[src/rtl/texture_stream_master.sv]
// rtl/texture_stream_master.sv - texture upload stream: credit-limited memory reads into a FIFO, drained as an AXI-Stream.
// Reads are only issued while FIFO entries plus in-flight reads fit in FIFO_DEPTH, so responses never overflow.
module texture_stream_master #(
    parameter int STREAM_WIDTH = 32,
    parameter int ADDR_WIDTH   = 32,
    parameter int BEATS_WIDTH  = 16,
    parameter int FIFO_DEPTH   = 8
) (
    input  logic                    aclk,
    input  logic                    reset,
    input  logic                    cmd_valid,
    output logic                    cmd_ready,
    input  logic [ADDR_WIDTH-1:0]   cmd_addr,
    input  logic [BEATS_WIDTH-1:0]  cmd_beats,
    output logic                    busy,
    output logic                    mem_rd_valid,
    input  logic                    mem_rd_ready,
    output logic [ADDR_WIDTH-1:0]   mem_rd_addr,
    input  logic                    mem_rd_rvalid,
    input  logic [STREAM_WIDTH-1:0] mem_rd_rdata,
    output logic                    m_axis_tvalid,
    input  logic                    m_axis_tready,
    output logic                    m_axis_tlast,
    output logic [STREAM_WIDTH-1:0] m_axis_tdata
);
    localparam int PW = $clog2(FIFO_DEPTH);
    localparam int CW = PW + 1;
    localparam logic [ADDR_WIDTH-1:0] ADDR_STEP = ADDR_WIDTH'(STREAM_WIDTH / 8);

    typedef enum logic [1:0] {IDLE, ISSUE, DRAIN} state_t;

    state_t                  r_state;
    logic                    r_cmd_ready;
    logic                    r_busy;
    logic [ADDR_WIDTH-1:0]   r_req_addr;
    logic [BEATS_WIDTH-1:0]  r_req_left;
    logic [BEATS_WIDTH-1:0]  r_out_left;
    logic [CW-1:0]           r_outstanding;
    logic [CW-1:0]           r_count;
    logic [PW-1:0]           r_wr_ptr;
    logic [PW-1:0]           r_rd_ptr;
    logic [STREAM_WIDTH-1:0] r_mem [FIFO_DEPTH];

    logic w_cmd_hs;
    logic w_rd_hs;
    logic w_push;
    logic w_pop;
    logic w_credit;

    assign w_credit = ({1'b0, r_count} + {1'b0, r_outstanding}) < (CW + 1)'(FIFO_DEPTH);
    assign w_cmd_hs = cmd_valid && r_cmd_ready;
    assign w_rd_hs  = mem_rd_valid && mem_rd_ready;
    // Responses arriving while idle belong to a transfer dropped by reset.
    assign w_push   = mem_rd_rvalid && (r_state != IDLE);
    assign w_pop    = m_axis_tvalid && m_axis_tready;

    assign cmd_ready     = r_cmd_ready;
    assign busy          = r_busy;
    assign mem_rd_valid  = (r_state == ISSUE) && (r_req_left != '0) && w_credit;
    assign mem_rd_addr   = r_req_addr;
    assign m_axis_tvalid = (r_count != '0);
    assign m_axis_tlast  = m_axis_tvalid && (r_out_left == BEATS_WIDTH'(1));
    assign m_axis_tdata  = m_axis_tvalid ? r_mem[r_rd_ptr] : '0;

    always_ff @(posedge aclk) begin
        if (w_push) begin
            r_mem[r_wr_ptr] <= mem_rd_rdata;
        end
    end

    always_ff @(posedge aclk) begin
        if (reset) begin
            r_state       <= IDLE;
            r_cmd_ready   <= 1'b0;
            r_busy        <= 1'b0;
            r_req_addr    <= '0;
            r_req_left    <= '0;
            r_out_left    <= '0;
            r_outstanding <= '0;
            r_count       <= '0;
            r_wr_ptr      <= '0;
            r_rd_ptr      <= '0;
        end else begin
            if (w_push) begin
                r_wr_ptr <= r_wr_ptr + 1'b1;
            end
            if (w_pop) begin
                r_rd_ptr   <= r_rd_ptr + 1'b1;
                r_out_left <= r_out_left - 1'b1;
            end
            if (w_push && !w_pop) begin
                r_count <= r_count + 1'b1;
            end else if (!w_push && w_pop) begin
                r_count <= r_count - 1'b1;
            end
            if (w_rd_hs && !w_push) begin
                r_outstanding <= r_outstanding + 1'b1;
            end else if (!w_rd_hs && w_push) begin
                r_outstanding <= r_outstanding - 1'b1;
            end
            if (w_rd_hs) begin
                r_req_addr <= r_req_addr + ADDR_STEP;
                r_req_left <= r_req_left - 1'b1;
            end

            case (r_state)
                IDLE: begin
                    r_cmd_ready <= 1'b1;
                    if (w_cmd_hs && (cmd_beats != '0)) begin
                        r_req_addr  <= cmd_addr;
                        r_req_left  <= cmd_beats;
                        r_out_left  <= cmd_beats;
                        r_busy      <= 1'b1;
                        r_cmd_ready <= 1'b0;
                        r_state     <= ISSUE;
                    end
                end
                ISSUE: begin
                    if (w_rd_hs && (r_req_left == BEATS_WIDTH'(1))) begin
                        r_state <= DRAIN;
                    end
                end
                DRAIN: begin
                    if (w_pop && m_axis_tlast) begin
                        r_busy      <= 1'b0;
                        r_cmd_ready <= 1'b1;
                        r_state     <= IDLE;
                    end
                end
                default: r_state <= IDLE;
            endcase
        end
    end
endmodule
[config.mk]
export PLATFORM = asap7
export DESIGN_NAME = texture_stream_master
export DESIGN_NICKNAME = d
export VERILOG_FILES = /design/src/rtl/texture_stream_master.sv
export SDC_FILE = /design/constraint.sdc
export NUM_CORES = 1
export LEC_CHECK = 0
export BUFFER_PORTS_ARGS = -buffer_cell BUFx2_ASAP7_75t_R
export CORE_UTILIZATION = 30
export CORNER = BC
export DETAILED_ROUTE_END_ITERATION = 12
export GPL_TIMING_DRIVEN = 0
export PLACE_DENSITY = 0.5
export RECOVER_POWER = 25
export SLEW_MARGIN = 40
export SYNTH_ARGS = -nofsm -noshare
export SYNTH_HDL_FRONTEND = slang
export SYNTH_SLANG_ARGS = --single-unit
[constraint.sdc]
# times in ps, capacitances in fF
create_clock -name aclk -period 310 [get_ports aclk]
set_clock_uncertainty 10 [all_clocks]
set_input_delay 46.5 -clock aclk [delete_from_list [all_inputs] [get_ports aclk]]
set_output_delay 46.5 -clock aclk [all_outputs]
set_load 2 [all_outputs]
==> results of run 1 <==
-- tightest hold or removal path: cells and delay by family --
| family | cells | cell delay [ps] |
|---|---|---|
| buffers and inverters | 2 | 30 |
| AOI/OAI and AO/OA | 1 | 19 |
-- layout by cell type (no fill, tap or decap), types with 2 or more instances in the layout --
cell type	instances
XNOR2x2	35
OR3x1	95
OR4x1	17
AO22x1	20
XOR2x2	3
AND5x1	9
INVx1	191
BUFx6f	10
INVx5	2
AOI21x1	5
DFFHQNx2	6
BUFx24	3
OR2x2	8
INVx2	3
BUFx3	56
BUFx12f	16
AND4x2	2
OA21x2	26
NAND3x1	4
AO32x1	17
BUFx2	420
FAx1	2
AND2x2	37
BUFx4f	7
NOR2x1	291
NAND2x1	151
BUFx8	3
OA211x2	136
OR5x1	4
AO21x1	283
BUFx12	3
DFFHQNx1	335
AND4x1	30
OAI21x1	13
OR4x2	2
AND3x1	67
BUFx16f	18
AO221x1	3
-- what timing repair did --
item                                    CTS  global route
endpoints found under the hold margin   311             0
setup buffers                            16             3
pin swaps                                 8            11
endpoints found under the setup margin   34            33
resized for setup                        94            44
hold buffers                            183             0
cloned                                    4             2
-- metal layers --
metal  wire, um  GRT usage  part of all wire
M7            0          0                 0
M6            0          0                 0
M5          170     0.0138             0.025
M4          452     0.0178             0.067
M3         3400      0.185              0.50
M2         2740      0.195              0.41
-- sequential cells by signal, summed over array words and instances, names as in the netlist, named ones only --
register	cells
r_wr_ptr	3
mem_rd_addr	32
r_rd_ptr	3
r_state	2
cmd_ready	1
r_count	4
busy	1
r_req_left	16
r_outstanding	4
r_out_left	16
r_mem	256
-- report_power, final --
part / switching, uW / internal, uW / total, uW / leakage [uW]
combinational: 1220 / 1520 / 2740 / 0.138
sequential: 240 / 2170 / 2410 / 0.0479
clock: 626 / 804 / 1430 / 0.00895
-- through the flow --
stage | setup WS [ps] | hold slack, ps | utilization
floorplan | 37.0 | 35.3 | -
global placement | 18.9 | 36.5 | 0.328
detailed placement | 16.3 | 37.0 | 0.328
global route | -6.89 | 0.310 | 0.363
finish | 1.33 | 3.81 | 0.363
CTS | -1.73 | 0.117 | 0.362
-- area by class of cell --
| cell class | instances | area [um^2] | area share |
|---|---|---|---|
| multi-input cells | 1270 | 123 | 0.425 |
| flip-flops and latches | 341 | 99.5 | 0.344 |
| repair buffers | 361 | 27.7 | 0.0956 |
| plain buffers | 144 | 13.9 | 0.0481 |
| clock buffers | 31 | 8.73 | 0.0302 |
| inverters | 195 | 8.68 | 0.0300 |
| well taps | 261 | 7.61 | 0.0263 |
| clock inverters | 3 | 0.321 | 0.00111 |
-- worst max path at each step --
| stage | end | start |
|---|---|---|
| after detailed placement | r_count[3] | r_state[0] |
| after global placement | r_count[3] | r_state[0] |
| after CTS | m_axis_tdata[27] | flop |
| after global routing | m_axis_tdata[31] | flop |
| after floorplan | r_count[3] | r_state[0] |
| final | m_axis_tdata[29] | flop |
-- cells by family after synthesis --
kind of cell             after synthesis  synth area share
flip-flops                           341             0.411
AO/OA/AOI/OAI                        507             0.211
buffers and inverters                340            0.0817
adder cells (fa/ha/maj)                3           0.00223
XOR/XNOR                              39            0.0259
AND/OR/NAND/NOR                      721             0.269
==> metrics.md, run 1 <==
| Metric | Value |
|---|---|
| R2r endpoint | `r_count[3]` |
| Min-Delay Path Class | `input port to flop` |
| Max Root-Sink Buffers | `3` |
| Worst path most repeated cell | `BUFx6f` |
| RR Startpoint | `r_state[0]` |
| Synth top cells by count | `341 x DFFHQNx1, 291 x NOR2x1, 283 x AO21x1, 194 x INVx1, 151 x NAND2x1` |
| Critical path data arrival time | `252 ps` |
| TritonCTS clock tree | `built` |
| Minimum clock period | `309 ps` |
| Hold path endpoint | `r_mem[5][27]` |
| Post-Syn Area per Cell | `0.124 um^2` |
| Final setup fails | `0` |
| Cell taking the most area after synthesis | `DFFHQNx1` |
| Clk root buf | `BUFx8` |
| FP Rows | `104` |
| Num CTS Buffers | `20` |
| Die height | `30.4 um` |
| Drt initial violations | `288` |
| Die width | `30.4 um` |
| Pwr Total | `6580 uW` |
| Worst EP required | `254 ps` |
| Slew @ Worst Pin | `83.3 ps` |
| DP Area | `261 um^2` |
| First-pass DRT Iterations | `4` |
| YS warnings | `1` |
| Final Max Slew Viols | `0` |
| Area of the mapped netlist | `242 um^2` |
| Final non-filler cell total | `2606` |
| TNS Setup | `0 ps` |
| Clock latency on the worst-skew pair | `71 ps` |
| Ant diodes | `0` |
| Largest net degree at the start of global routing | `24` |
| Crit-path cells | `BUFx6f > BUFx6f > BUFx12f > NAND2x1 > OA211x2 > OR3x1 > AND3x1 > BUFx2` |
| Detailed-route wire length per cell | `2.59 um` |
| Seq/Total Area, Yosys | `0.411` |
| Pwr/cell area | `22700 nW/um^2` |
| GP Congestion | `0.561` |
| Critical path fanouts, max | `6` |
| Mapped Nets | `2039` |
| Leakage | `0.195 uW` |
| Post-Route WL | `6.75 mm` |
| Cells after DPL | `2365` |
| Synth top area cells | `DFFHQNx1 41%, NOR2x1 11%, AO21x1 10%` |
| Clock transition at path regs | `15 ps` |
| GRT overflow | `0` |
| Area added between synthesis and finish | `19.5%` |
| Ports | `155` |
| GRT Overall Usage | `0.0853` |
| Bufs and invs on worst path | `4` |
| Top cell type's share of synthesized area | `0.411` |
| CP peak stage delay | `39 ps` |
| Register bit total from synthesis | `341` |
| Worst VDD drop | `6.80 mV` |
| First-pass GRT wire length | `9.97 mm` |
| Nets | `2421` |
| Htree depth | `1` |
| Hold path start | `mem_rd_rdata[27]` |
| Worst hold path cell count | `3` |
| Delay-heaviest family, CP | `buffers and inverters` |
| Max-cap check violation count | `0` |
| Crit path depth | `8` |
| Startpoint Class | `flop` |
| Cell with the most instances after synthesis | `DFFHQNx1` |
| Vias in the first global route | `17.6k` |
| Status | `finished clean` |
| Filler cells | `3922` |
| Drc violations | `0` |
| Post-synthesis async set-or-reset flop share | `0` |
| Vias | `18.7k` |
| Fmax | `3.24 GHz` |
| Main synth FF type | `DFFHQNx1` |
| Vias per cell | `7.16` |
| TritonCTS Sinks | `341` |
| CP Capture Type | `output port` |
| Rel. slew slack | `0.740` |
| Layout cell share with drive strength beyond 1 | `0.343` |
| Finished Cell Area | `289 um^2` |
| WS Path Type | `flop to output port` |
| Worst reg-to-reg setup slack | `20 ps` |
| R2R depth | `11` |
| Fin crit share | `0.996` |
| Slowest CP cell | `DFFHQNx1` |
| RSZ-0062 raised after global routing | `yes` |
| Synth Instances | `1951` |
| Total Die Area | `924 um^2` |
| Number of distinct library cells after synthesis | `41` |
| Endpoints failing hold | `0` |
| IO Port Bufs | `153` |
| Initial core utilization | `0.304` |
| HPWL Detailed | `4.64 mm` |
| Antenna-violating nets left | `0` |
| Core area | `796 um^2` |
Note: power is estimated with default switching activity, not from simulation.
==> inputs of run 2 (changes only) <==
Settings changed: CORE_ASPECT_RATIO set to 0.7, CTS_BUF_LIST set to BUFx8_ASAP7_75t_R, GPL_ROUTABILITY_DRIVEN set to 0.
==> run 2 against run 1 <==
  * First-iteration DRC count grew 15%
  * Count of clock-buffer cells in the layout is 23 higher
  * Setup slack got worse by 1.3 ps
  * Critical path type unchanged
  * Critical endpoint is now m_axis_tdata[30]
  * Largest cell class unchanged
==> metrics.md, run 2 (synthesized netlist as in run 1, its figures left out) <==
| Metric | Value |
|---|---|
| Bufs and invs on worst path | `4` |
| Vias in the first global route | `17.3k` |
| Worst slack, placed | `17.5 ps` |
| Clk root buf | `BUFx8` |
| Clock latency on the worst-skew pair | `66 ps` |
| Layout cell share with drive strength beyond 1 | `0.330` |
| RSZ-0062 raised after global routing | `yes` |
| Worst EP required | `254 ps` |
| Endpoints failing hold | `0` |
| Ant diodes | `0` |
| Final non-filler cell total | `2540` |
| Num CTS Buffers | `42` |
| Min-Delay Path Class | `input port to flop` |
| Final Max Slew Viols | `0` |
| Detailed-route wire length per cell | `2.76 um` |
| Core area | `797 um^2` |
| Finished Cell Area | `285 um^2` |
| Number of flip-flops in the largest register | `256` |
| Post-Route WL | `7.02 mm` |
| Max-cap check violation count | `0` |
| Ports | `155` |
| Die height | `25.8 um` |
| CP Capture Type | `output port` |
| Final WS setup | `0.0565 ps` |
| RR Startpoint | `r_state[0]` |
| Worst hold path cell count | `3` |
| Leakage | `0.191 uW` |
| Hold path start | `mem_rd_rdata[15]` |
| Crit-path cells | `BUFx6f > BUFx12f > BUFx12f > NAND2x1 > OA211x2 > OR3x1 > AND3x1 > BUFx3` |
| Total Die Area | `926 um^2` |
| Antenna-violating nets left | `0` |
| R2R depth | `11` |
| Critical path fanouts, max | `10` |
| GRT overflow | `0` |
| IO Port Bufs | `153` |
| Initial core utilization | `0.304` |
| Worst path most repeated cell | `BUFx12f` |
| Critical path data arrival time | `253 ps` |
| Largest Register | `r_mem` |
| Slowest CP cell | `DFFHQNx1` |
| CP peak stage delay | `39 ps` |
| Delay-heaviest family, CP | `buffers and inverters` |
| Final setup fails | `0` |
| Leading cell type in the layout, fill and taps excluded | `BUFx2` |
| WS Path Type | `flop to output port` |
| Drt initial violations | `332` |
| Vias per cell | `7.66` |
| FP Rows | `87` |
| Htree depth | `2` |
| Fmax | `3.23 GHz` |
| Status | `finished clean` |
| HPWL Detailed | `4.93 mm` |
| Die width | `36.0 um` |
| First-pass GRT wire length | `10.1 mm` |
| TritonCTS clock tree | `built` |
| Fin crit share | `1.00` |
| Startpoint Class | `flop` |
| Cells after DPL | `2322` |
| Slew @ Worst Pin | `82.6 ps` |
| Drc violations | `0` |
| Most frequent cells in the layout | `357 x BUFx2, 336 x DFFHQNx1, 291 x NOR2x1` |
| Largest net degree at the start of global routing | `20` |
| TNS Setup | `0 ps` |
| GRT Overall Usage | `0.0876` |
| Pwr/cell area | `23200 nW/um^2` |
| Vias | `19.5k` |
| Util after Layout | `0.357` |
| Crit path depth | `8` |
| Worst VDD drop | `5.25 mV` |
| First-pass DRT Iterations | `4` |
| Clock transition at path regs | `12 ps` |
| DP Area | `260 um^2` |
| Nets | `2376` |
| TritonCTS Sinks | `341` |
| Max Root-Sink Buffers | `3` |
| Minimum clock period | `310 ps` |
| Rel. slew slack | `0.742` |
| Area added between synthesis and finish | `17.6%` |
[run 2: metrics by stage]
step           hold WS (ps)  total power [uW]
3_3_place_gp           36.2              4910
6_report               5.76              6600
3_5_place_dp           37.0              4920
4_1_cts              0.0936              6510
5_1_grt               0.618              6810
2_1_floorplan          35.3              4380
[run 2: worst paths after layout]
path | slack (ps) | endpoint
worst max-delay path | 0.06 | m_axis_tdata[30]
worst min-delay path | 6 | r_mem[6][15]
worst max register to register | 23 | r_count[3]
worst min register to register | 37 | flop
[run 2: repair_timing]
| item | 4_1_cts | 5_1_grt |
|---|---|---|
| hold endpoints to repair | 307 | 0 |
| pin swaps | 5 | 22 |
| gates cloned | 1 | 4 |
| resized for setup | 76 | 48 |
| setup endpoints to repair | 34 | 32 |
| hold buffers | 119 | 0 |
| setup buffers | 17 | 0 |
[run 2: cell type report]
class,count,area (um^2)
plain buffers,144,13.9
clock buffers,54,9.45
clock inverters,24,1.53
fillers,3828,512
inverters,195,8.62
multi-input cells,1270,123
flip-flops and latches,341,99.5
well taps,218,6.36
repair buffers,294,22.5
[run 2: per-layer routing]
metal / track usage / vias up / wire length, um / share of wire
M6: 0 / 0 / 0 / 0
M4: 0.0234 / 216 / 647 / 0.092
M3: 0.150 / 1237 / 2870 / 0.41
M2: 0.238 / 10800 / 3290 / 0.47
M1: - / 7234 / - / -
M7: 0 / - / 0 / 0
M5: 0.0193 / 2 / 209 / 0.030
[run 2: where the power goes]
group	internal (uW)	switching (uW)
clock	806	655
sequential	2180	242
combinational	1490	1230
total	4480	2130
[run 2: tightest hold or removal path: stages]
cell and delay (ps):
BUFx2 10, BUFx2 18, AO21x1 18
==> inputs of run 3 (changes only) <==
Settings changed: CTS_BUF_LIST BUFx8_ASAP7_75t_R to BUFx4_ASAP7_75t_R BUFx8_ASAP7_75t_R.
==> run 3 against run 2 <==
  * Count of clock-buffer cells in the layout increased by 14
  * Non-clock buffer count fell by 1
  * Utilization rose by 0.093 points
==> metrics.md, run 3 (synthesized netlist as in run 1, its figures left out) <==
| Metric | Value |
|---|---|
| Slowest CP cell | `DFFHQNx1` |
| Ports | `155` |
| Final non-filler cell total | `2539` |
| Antenna-violating nets left | `0` |
| DP Area | `260 um^2` |
| Post-Route WL | `7.01 mm` |
| Status | `finished clean` |
| Worst EP required | `254 ps` |
| Drc violations | `0` |
| Minimum clock period | `310 ps` |
| Hold path endpoint | `r_mem[6][15]` |
| Grt M4 use | `0.0235` |
| Area added between synthesis and finish | `17.9%` |
| Largest net degree at the start of global routing | `20` |
| Num CTS Buffers | `42` |
| Largest Register | `r_mem` |
| Hold path start | `mem_rd_rdata[15]` |
| GRT overflow | `0` |
| Crit-path cells | `BUFx6f > BUFx12f > BUFx12f > NAND2x1 > OA211x2 > OR3x1 > AND3x1 > BUFx3` |
| Slew @ Worst Pin | `82.9 ps` |
| Most frequent cells in the layout | `355 x BUFx2, 336 x DFFHQNx1, 291 x NOR2x1` |
| Drt initial violations | `324` |
| Detailed-route wire length per cell | `2.76 um` |
| Leading cell type in the layout, fill and taps excluded | `BUFx2` |
| Startpoint Class | `flop` |
| Pwr/cell area | `23500 nW/um^2` |
| Endpoints failing hold | `0` |
| Clock latency on the worst-skew pair | `66 ps` |
| Clk root buf | `BUFx8` |
| Initial core utilization | `0.304` |
| R2r endpoint | `r_count[3]` |
| FP Rows | `87` |
| Vias per cell | `7.62` |
| M2 Use GR | `0.238` |
| Htree depth | `2` |
| Core area | `797 um^2` |
| Busiest grt layer | `M2` |
| First-pass DRT Iterations | `4` |
| TNS Setup | `0 ps` |
| Fmax | `3.23 GHz` |
| Pwr Total | `6700 uW` |
| Max Root-Sink Buffers | `3` |
| Finished Cell Area | `285 um^2` |
| Final Max Slew Viols | `0` |
| Min-Delay Path Class | `input port to flop` |
| Total Die Area | `926 um^2` |
| Critical path fanouts, max | `7` |
| CP peak stage delay | `39 ps` |
| First-pass GRT wire length | `10.1 mm` |
| Ant diodes | `0` |
| TritonCTS Sinks | `341` |
| Nets | `2375` |
| Final setup fails | `0` |
| RR Startpoint | `r_state[0]` |
| R2R depth | `11` |
| IO Port Bufs | `153` |
| CP Capture Type | `output port` |
| M3 usage | `0.150` |
| WS Path Type | `flop to output port` |
| Vias in the first global route | `17.3k` |
| Worst path most repeated cell | `BUFx12f` |
| Leakage | `0.191 uW` |
| Bufs and invs on worst path | `4` |
| Fin crit share | `0.998` |
| Critical path data arrival time | `253 ps` |
| Vias | `19.4k` |
| Rel. slew slack | `0.741` |
| Die height | `25.8 um` |
| Cells after DPL | `2322` |
| RSZ-0062 raised after global routing | `yes` |
| Die width | `36.0 um` |
| Worst VDD drop | `5.24 mV` |
| Worst reg-to-reg setup slack | `24 ps` |
| Number of flip-flops in the largest register | `256` |
| Worst hold path cell count | `3` |
| Layout cell share with drive strength beyond 1 | `0.336` |
| Clock transition at path regs | `12 ps` |
| Max-cap check violation count | `0` |
| TritonCTS clock tree | `built` |
| Delay-heaviest family, CP | `buffers and inverters` |
| HPWL Detailed | `4.93 mm` |
| GRT Overall Usage | `0.0876` |
run 3: tightest hold or removal path, delay by kind of cell:
family	cells	cell delay (ps)
buffers and inverters	2	28
AO/OA/AOI/OAI	1	18
run 3: what timing repair did:
item / CTS / global route
hold buffers: 118 / 0
setup buffers: 17 / 0
hold endpoints to repair: 307 / 0
endpoints found under the setup margin: 34 / 32
gates resized for setup: 76 / 48
pin swaps: 5 / 22
gates cloned: 1 / 4
run 3: worst max-delay path by stage:
stage	start	end	slack (ps)	cells past startpoint
after detailed placement	r_state[0]	r_count[3]	18	11
after floorplan	r_state[0]	r_count[3]	37	11
after CTS	flop	m_axis_tdata[21]	-7	8
after global routing	flop	m_axis_tdata[26]	-10	7
final	flop	m_axis_tdata[30]	0.5	8
after global placement	r_state[0]	r_count[3]	19	11
run 3: layer usage:
| layer | routed length, um | vias up | share of wire |
|---|---|---|---|
| M3 | 2870 | 1192 | 0.41 |
| M7 | 0 | - | 0 |
| M5 | 206 | 0 | 0.029 |
| M1 | - | 7232 | - |
| M4 | 625 | 203 | 0.089 |
| M2 | 3300 | 10700 | 0.47 |
| M6 | 0 | 0 | 0 |
run 3: metrics by stage:
| stage | setup WS (ps) | utilization | hold slack (ps) |
|---|---|---|---|
| 2_1_floorplan | 37.0 | - | 35.3 |
| 3_3_place_gp | 18.7 | 0.326 | 36.2 |
| 6_report | 0.468 | 0.358 | 4.89 |
| 5_1_grt | -9.76 | 0.358 | 0.547 |
| 4_1_cts | -6.78 | 0.356 | 0.0667 |
| 3_5_place_dp | 17.5 | 0.326 | 37.0 |
run 3: where the power goes:
part | total (uW) | switching [uW] | leakage, uW | internal, uW
Clock | 1550 | 652 | 0.00975 | 902
Sequential | 2420 | 242 | 0.0478 | 2180
Combinational | 2730 | 1230 | 0.134 | 1490
Total | 6700 | 2130 | 0.191 | 4570
run 3: layout make-up:
cell class	count	area [um^2]
Buffer	144	13.9
Clock buffer	68	10.9
Fill cell	3821	511
Multi-Input combinational cell	1270	123
Inverter	195	8.62
Sequential cell	341	99.5
Tap cell	218	6.36
Timing Repair Buffer	293	22.4
Clock inverter	10	0.919
